### config.mk
export PLATFORM = ihp-sg13g2
export DESIGN_NAME = chunked_adder_flat
export DESIGN_NICKNAME = d
export VERILOG_FILES = /design/src/rtl/chunked_adder_if.sv /design/src/rtl/chunked_adder.sv /design/src/flat_wrapper.sv
export SDC_FILE = /design/constraint.sdc
export NUM_CORES = 1
export LEC_CHECK = 0
export BUFFER_PORTS_ARGS = -buffer_cell sg13g2_buf_2
export CELL_PAD_IN_SITES_DETAIL_PLACEMENT = 1
export CELL_PAD_IN_SITES_GLOBAL_PLACEMENT = 1
export CORE_MARGIN = 22
export CORE_UTILIZATION = 46
export CTS_BUF_LIST = sg13g2_buf_2
export CTS_CLUSTER_DIAMETER = 80
export DETAILED_ROUTE_END_ITERATION = 7
export GPL_ROUTABILITY_DRIVEN = 1
export PLACE_DENSITY = 0.85
export SETUP_SLACK_MARGIN = 0.02
export SYNTH_ARGS = -nofsm -noshare
export SYNTH_HDL_FRONTEND = slang
export SYNTH_SLANG_ARGS = --single-unit
export TNS_END_PERCENT = 20
### constraint.sdc
create_clock -name clk -period 1.9 [get_ports clk]
set_input_delay 0.19 -clock clk [delete_from_list [all_inputs] [get_ports clk]]
set_output_delay 0.19 -clock clk [all_outputs]
set_load 0.02 [all_outputs]
### src/rtl/chunked_adder_if.sv
// Operand/result handshake bundle for chunked_adder.
// The ovf signal exists only when CHUNKED_ADDER_OVERFLOW_EN is defined.
interface chunked_adder_if #(
    parameter int unsigned WIDTH = 32
);
    logic             in_valid;
    logic             in_ready;
    logic [WIDTH-1:0] x;
    logic [WIDTH-1:0] y;
    logic             cin;
    logic             sub;
    logic             out_valid;
    logic             out_ready;
    logic [WIDTH-1:0] sum;
    logic             cout;
`ifdef CHUNKED_ADDER_OVERFLOW_EN
    logic             ovf;
`endif

    // Producer/consumer side
    modport master (
`ifdef CHUNKED_ADDER_OVERFLOW_EN
        input  ovf,
`endif
        output in_valid, x, y, cin, sub, out_ready,
        input  in_ready, out_valid, sum, cout
    );

    // Adder side
    modport slave (
`ifdef CHUNKED_ADDER_OVERFLOW_EN
        output ovf,
`endif
        input  in_valid, x, y, cin, sub, out_ready,
        output in_ready, out_valid, sum, cout
    );
endinterface

### src/rtl/chunked_adder.sv
// Multi-cycle add/subtract: WIDTH-bit operands summed CHUNK bits per clock via a carry register.
// Optional signed-overflow output enabled by macro CHUNKED_ADDER_OVERFLOW_EN.
module chunked_adder #(
    parameter int unsigned WIDTH = 32,
    parameter int unsigned CHUNK = 8
) (
    input  logic            clk,
    input  logic            rst,
    chunked_adder_if.slave  bus
);
    localparam int unsigned N  = WIDTH / CHUNK;
    localparam int unsigned KW = (N > 1) ? $clog2(N) : 1;

    typedef enum logic [1:0] {
        IDLE,
        RUN,
        DONE
    } state_e;

    state_e           state_q,     state_d;
    logic [WIDTH-1:0] a_q,         a_d;
    logic [WIDTH-1:0] b_q,         b_d;
    logic             carry_q,     carry_d;
    logic [KW-1:0]    k_q,         k_d;
    logic [WIDTH-1:0] psum_q,      psum_d;
    logic [WIDTH-1:0] sum_q,       sum_d;
    logic             cout_q,      cout_d;
    logic             out_valid_q, out_valid_d;
`ifdef CHUNKED_ADDER_OVERFLOW_EN
    logic             ovf_q,       ovf_d;
`endif

    logic [CHUNK-1:0] a_chunk;
    logic [CHUNK-1:0] b_chunk;
    logic [CHUNK:0]   chunk_res;
    logic             last_chunk;

    // State and datapath registers
    always_ff @(posedge clk) begin
        if (rst) begin
            state_q     <= IDLE;
            a_q         <= '0;
            b_q         <= '0;
            carry_q     <= 1'b0;
            k_q         <= '0;
            psum_q      <= '0;
            sum_q       <= '0;
            cout_q      <= 1'b0;
            out_valid_q <= 1'b0;
`ifdef CHUNKED_ADDER_OVERFLOW_EN
            ovf_q       <= 1'b0;
`endif
        end else begin
            state_q     <= state_d;
            a_q         <= a_d;
            b_q         <= b_d;
            carry_q     <= carry_d;
            k_q         <= k_d;
            psum_q      <= psum_d;
            sum_q       <= sum_d;
            cout_q      <= cout_d;
            out_valid_q <= out_valid_d;
`ifdef CHUNKED_ADDER_OVERFLOW_EN
            ovf_q       <= ovf_d;
`endif
        end
    end

    // Next-state and chunk datapath; only a CHUNK-bit ripple sits between registers
    always_comb begin
        state_d     = state_q;
        a_d         = a_q;
        b_d         = b_q;
        carry_d     = carry_q;
        k_d         = k_q;
        psum_d      = psum_q;
        sum_d       = sum_q;
        cout_d      = cout_q;
        out_valid_d = out_valid_q;
`ifdef CHUNKED_ADDER_OVERFLOW_EN
        ovf_d       = ovf_q;
`endif
        a_chunk     = a_q[k_q*CHUNK +: CHUNK];
        b_chunk     = b_q[k_q*CHUNK +: CHUNK];
        chunk_res   = {1'b0, a_chunk} + {1'b0, b_chunk} + {{CHUNK{1'b0}}, carry_q};
        last_chunk  = (k_q == KW'(N - 1));

        case (state_q)
            IDLE: begin
                if (bus.in_valid && bus.in_ready) begin
                    a_d     = bus.x;
                    b_d     = bus.sub ? ~bus.y : bus.y;
                    carry_d = bus.cin ^ bus.sub;
                    k_d     = '0;
                    state_d = RUN;
                end
            end
            RUN: begin
                psum_d[k_q*CHUNK +: CHUNK] = chunk_res[CHUNK-1:0];
                carry_d = chunk_res[CHUNK];
                if (last_chunk) begin
                    k_d         = '0;
                    sum_d       = psum_d;
                    cout_d      = chunk_res[CHUNK];
`ifdef CHUNKED_ADDER_OVERFLOW_EN
                    // Carry into the MSB recovered from the MSB sum bit
                    ovf_d       = (a_chunk[CHUNK-1] ^ b_chunk[CHUNK-1] ^ chunk_res[CHUNK-1])
                                  ^ chunk_res[CHUNK];
`endif
                    out_valid_d = 1'b1;
                    state_d     = DONE;
                end else begin
                    k_d = k_q + KW'(1);
                end
            end
            DONE: begin
                if (bus.out_ready) begin
                    out_valid_d = 1'b0;
                    state_d     = IDLE;
                end
            end
            default: begin
                out_valid_d = 1'b0;
                state_d     = IDLE;
            end
        endcase
    end

    // Gated by rst so the producer never sees ready while reset is held
    assign bus.in_ready  = (state_q == IDLE) && !rst;
    assign bus.out_valid = out_valid_q;
    assign bus.sum       = sum_q;
    assign bus.cout      = cout_q;
`ifdef CHUNKED_ADDER_OVERFLOW_EN
    assign bus.ovf       = ovf_q;
`endif

endmodule

### src/flat_wrapper.sv
// flat-port wrapper written by rule: the top's interface ports become plain ports
module chunked_adder_flat 
#(
    parameter int unsigned WIDTH = 32,
    parameter int unsigned CHUNK = 8
)
  (clk, rst, bus_in_valid, bus_x, bus_y, bus_cin, bus_sub, bus_out_ready, bus_in_ready, bus_out_valid, bus_sum, bus_cout);
  chunked_adder_if #(.WIDTH(WIDTH)) bus_i ();
  input  logic clk;
  input  logic rst;
  input wire logic [$bits(bus_i.in_valid)-1:0] bus_in_valid;
  input wire logic [$bits(bus_i.x)-1:0] bus_x;
  input wire logic [$bits(bus_i.y)-1:0] bus_y;
  input wire logic [$bits(bus_i.cin)-1:0] bus_cin;
  input wire logic [$bits(bus_i.sub)-1:0] bus_sub;
  input wire logic [$bits(bus_i.out_ready)-1:0] bus_out_ready;
  output wire logic [$bits(bus_i.in_ready)-1:0] bus_in_ready;
  output wire logic [$bits(bus_i.out_valid)-1:0] bus_out_valid;
  output wire logic [$bits(bus_i.sum)-1:0] bus_sum;
  output wire logic [$bits(bus_i.cout)-1:0] bus_cout;
  assign bus_i.in_valid = bus_in_valid;
  assign bus_i.x = bus_x;
  assign bus_i.y = bus_y;
  assign bus_i.cin = bus_cin;
  assign bus_i.sub = bus_sub;
  assign bus_i.out_ready = bus_out_ready;
  assign bus_in_ready = bus_i.in_ready;
  assign bus_out_valid = bus_i.out_valid;
  assign bus_sum = bus_i.sum;
  assign bus_cout = bus_i.cout;
  chunked_adder #(.WIDTH(WIDTH), .CHUNK(CHUNK)) u_core (.clk(clk), .rst(rst), .bus(bus_i));
endmodule
== Word level (Yosys, flattened, before mapping) ==
Cells that the tools add are included.
Word-level totals
  register bits after elaboration: 135
  bits of input ports: 70
  output and inout port bits: 35
  word-level logic and storage cells: 50
Operators by class
  add/sub/neg operators: 4
  equal/unequal tests: 6
  shifts and indexed selects: 4
  multiplexer cells: 14
  bitwise gates (word level): 3
  reductions and logical operators: 10
Operator list (number)
  $shiftx 32x6->8: 2
  $neg 5->34: 1
  $shift 8x34->32 const A: 1
  $shiftx 8x34->32: 1
  $bwmux 32: 1
  $mux 32: 1
  $not 32->32: 1
  $mux 2: 5
  $add 8x8->9: 1
  $add 9x1->9: 1
  $pmux 2 s3: 1
  $reduce_and 2->1: 3
  $reduce_and 3->1: 2
  $eq 2x2->1 const B: 2
  $ne 2x1->1 const B: 2
  $pmux 2 s2: 1
  $mux 1: 3
  $pmux 1 s3: 1
  $add 2x1->2 const B: 1
  $eq 2x1->1 const B: 1
  $logic_and 1x1->1: 2
  $logic_not 2->1: 1
  $ne 2x2->1 const B: 1
  $pmux 1 s2: 1
  4 further kinds: 4

== Longest topological paths before layout ==
  depth in word-level cells: 5
  mapped depth: 10
  gate-level depth less buffers: 7

== Worst setup path before layout ==
OpenSTA, ideal clock, no wires.
  kind: register to register
  from: reg u_core.k_q[0]
  to: reg u_core.sum_q[30], in the netlist u_core.bus.sum[30]
  setup time: 127 ps
  arrival: 1466 ps
  data required time: 1773 ps
  slack: 306 ps
  cell stages (with the launch flop): 10
  path buffers: 2
  period minus slack after synthesis: 1594 ps
  path through: dfrbpq_1 > buf_16 > buf_16 > mux4_1 > a22oi_1 > a221oi_1 > o21ai_1 > mux2_1 > or4_1 > o21ai_1
Between the ends
  cells in the longest elaborated chain, start to end: 5
  elaborated cells on any way between the ends: 10
  classes of those cells: 3 x add/sub; 1 x eq/ne; 4 x shift; 1 x mux; 1 x reduce/logical
Ends and longest elaborated chain
  from (decl): line chunked_adder.sv:24  | logic [KW-1:0] k_q, k_d;
  from (signal assigned): line chunked_adder.sv:58  | k_q <= k_d;
  $shiftx 32x6->8 (on tied branches): line chunked_adder.sv:83, chunked_adder.sv:84
  $add 8x8->9: line chunked_adder.sv:85  | chunk_res = {1'b0, a_chunk} + {1'b0, b_chunk} + {{CHUNK{1'b0}}, carry_q};
  $add 9x1->9: line chunked_adder.sv:85
  $shiftx 8x34->32: line chunked_adder.sv:99  | psum_d[k_q*CHUNK +: CHUNK] = chunk_res[CHUNK-1:0];
  $bwmux 32: line chunked_adder.sv:99
  to (signal assigned): line chunked_adder.sv:60  | sum_q <= sum_d;
  to (decl): line chunked_adder.sv:26  | logic [WIDTH-1:0] sum_q, sum_d;
Several ways; a longest one is shown, not always the timed one.
A chain may end at the register's enable or synchronous reset.

== Final worst setup path ==
  from: reg u_core.k_q[0]
  to: reg u_core.sum_q[31], in the netlist u_core.bus.sum[31]
The elaborated chain is that of the path after synthesis.

==> results.ini <==
[critical_path]
slowest_delay_ps=330
worstSetupPathType=reg -> reg
critPathCaptureType=flop
crit_fanout=8
worst_ep_arrival_time_ps=2070
path_delay_family=buffers and inverters
critPathRequiredTime_ps=2210
crit_chain=buf_1 -> mux4_1 -> xor2_1 -> nand2_1 -> o21ai_1 -> xnor2_1 -> buf_2 -> a21oi_1
cpMaxStageDelayCell=mux4_1
cp-start-kind=flop
crit_buf_inv=2

[global_route]
antenna_found_initial=0
grt_pass1_wl_um=43200
gr-total-overflow=0
grt_pass1_vias=6201
grt.total_usage_pct=9.08
grt_max_degree=17

[route]
dr.pass1.iters=4
drtIter0Drc=271
vias=5854
via_per_inst=5.59
avgRoutedWirePerCell_um=27.2
routed_wl_um=28500
ant_nets=0
drc_errors=0

[synth]
syn_area_sq_mm=0.0116
synth_comb_area_leader=simple AND/OR/NAND/NOR gates
synth_area_leaders=dfrbpq_1 (54%), nand2_1 (10%), mux4_1 (5.3%)
synth_top_flop_cell=dfrbpq_1
muxShareOfSynthArea_pct=5.58
ys_warn_count=1
synthDistinctLibCells=27
synthCells=684
ys_ff_latch=127
yosys.area_share.simple_pct=21.0
seq_area_frac_synth_pct=53.7
synth_compound_gate_area_share_pct=9.21
synth_xor_xnor_area_share_pct=5.89
syn_avg_cell_area_sq_um=16.9
synth_top_area_share_pct=53.7
synth_top_area_cell=dfrbpq_1

[cts]
htreeDepth=5
clkSlewWorstSetupHoldPaths_ps=50
cts_buffers=49
clock_latency_ps=440
cts_tree=built
cts_root_buf=buf_2
clock_path_buffers=3
cts_sinks=127

[timing]
fin_ws_ps=141
clock_skew_ps=23.2
max_freq_mhz=569
finalCriticalPeriod_ps=1760
fin_crit_sh_pct=92.6
rsz0062_at_grt=false
slew_headroom_pct=85.8
setup_viol=0
worstMarginPinSlew_ps=355
tns_ps=0
fanout_violations=1
finalHoldViolCount=0
final_max_slew_viol_count=0

[finish]
syn2layout_area_growth_pct=29.4
final_layout_size_suffix_gt1_share_pct=15.2
nets=1118
num_antenna_cells=0

[placed_design]
routabilityCongestion=0.546
portBuffers=104
pre_cts_slack_ps=1.31
dp_hpwl_um=20600

[floorplan]
dieArea_sq_mm=0.0411
initial_core_util_pct=47.2
rows=41
core-area_sq_mm=0.0245
die_y_um=203
die_w_um=203
ioPinCount=105
nWellTaps=0

[power_and_ir_drop]
peakVddDrop_v=0.00517
p_leak_nw=565
power.density_mw_per_mm2=372

[min_path]
hold_class=in -> reg

[status]
violations=fanout limit
status=finished with violations

[run]
max_cap_viol_count=0

[worst paths after layout]
| check | from | endpoint | slack (ps) | depth (start not counted) |
|---|---|---|---|---|
| max | u_core.k_q[0] | u_core.bus.sum[31] | 140 | 8 |
| min | bus_y[24] | u_core.b_q[24] | 60 | 4 |
| max reg2reg | u_core.k_q[0] | u_core.bus.sum[31] | 140 | 8 |
| min reg2reg | u_core.a_q[9] | u_core.a_q[9] | 300 | 2 |
[per-layer routing]
metal | up-vias | global-route usage, % | wire length (um)
Metal5 | - | 0 | 26
Metal2 | 2755 | 24.7 | 16500
Metal3 | 112 | 12.5 | 11000
Metal1 | 2984 | - | -
Metal4 | 3 | 0.588 | 972
[sequential cells by signal (all words and copies together) (netlist names)]
register              count
u_core.bus.out_valid      1
u_core.carry_q            1
u_core.state_q            2
u_core.bus.sum           32
u_core.bus.cout           1
u_core.b_q               32
u_core.a_q               32
u_core.k_q                2
u_core.psum_q            24
[per-stage QoR]
stage | total power [mW] | cells | util (%) | hold WS [ps] | cell area (sq um)
final | 5.58 | 1047 | 61.0 | 55.6 | 15000
after global routing | 5.77 | 1047 | 61.0 | 6.58 | 15000
after CTS | 5.54 | 1030 | 60.1 | 0.427 | 14700
after detailed placement | 4.35 | 930 | 54.9 | 287 | 13500
after global placement | 4.32 | 930 | 54.9 | 283 | 13500
after floorplan | 4.17 | 810 | - | 272 | 12500
[where the power goes]
| part | total (mW) | internal, mW | switching (mW) |
|---|---|---|---|
| clock network | 1.18 | 0.507 | 0.672 |
| registers | 3.80 | 3.74 | 0.0551 |
| logic | 0.601 | 0.286 | 0.315 |
| total | 5.58 | 4.53 | 1.04 |
[worst register-to-register path, stage by stage, from the launching register on]
cell and delay [ps]:
dfrbpq_2 290, buf_1 250, mux4_1 330, xor2_1 160, nand2_1 110, o21ai_1 190
xnor2_1 130, buf_2 120, a21oi_1 60
[cells by family after synthesis]
logic type | Yosys count
AO/OA/AOI/OAI | 116
XOR/XNOR | 47
buffers and inverters | 61
flip-flops | 127
multiplexers | 18
other | 1
AND/OR/NAND/NOR | 314
[synth_stat cells (all sizes together), types with 7 or more instances]
| master | instances |
|---|---|
| nor2 | 82 |
| nor3 | 42 |
| mux4 | 16 |
| inv | 9 |
| dfrbpq | 127 |
| and2 | 7 |
| xor2 | 35 |
| o21ai | 52 |
| nand2 | 165 |
| xnor2 | 12 |
| buf | 52 |
| a21oi | 60 |
[cell usage in the layout, fill, tap and decap left out, drive strengths merged]
cell,count
nor4,2
nor2b,2
mux4,16
inv,10
a221oi,2
nand2b,3
xnor2,12
or2,3
a21oi,60
a22oi,2
dfrbpq,127
tiehi,127
nor2,82
nor3,42
nand2,165
and3,3
mux2,2
xor2,35
dlygate4sd3,62
o21ai,52
and2,7
buf,226
or4,1
or3,1
nand3,1
nand3b,2
[timing repair]
| action | in CTS | in global routing |
|---|---|---|
| endpoints found under the setup margin | 6 | 15 |
| hold endpoints to repair | 49 | 12 |
| pin swaps | 0 | 3 |
| hold buffers | 50 | 12 |
| gates resized for setup | 1 | 1 |
| setup buffers | 0 | 5 |
[layout make-up]
| class | count | area (sq um) |
|---|---|---|
| Inverter | 9 | 49.0 |
| Timing Repair Buffer | 239 | 2510 |
| Multi-Input combinational cell | 495 | 4830 |
| Tie cell | 127 | 922 |
| Clock buffer | 49 | 445 |
| Sequential cell | 127 | 6230 |
| Clock inverter | 1 | 5.44 |
| Fill cell | 1663 | 9570 |
(Power assumes the default switching activity.)
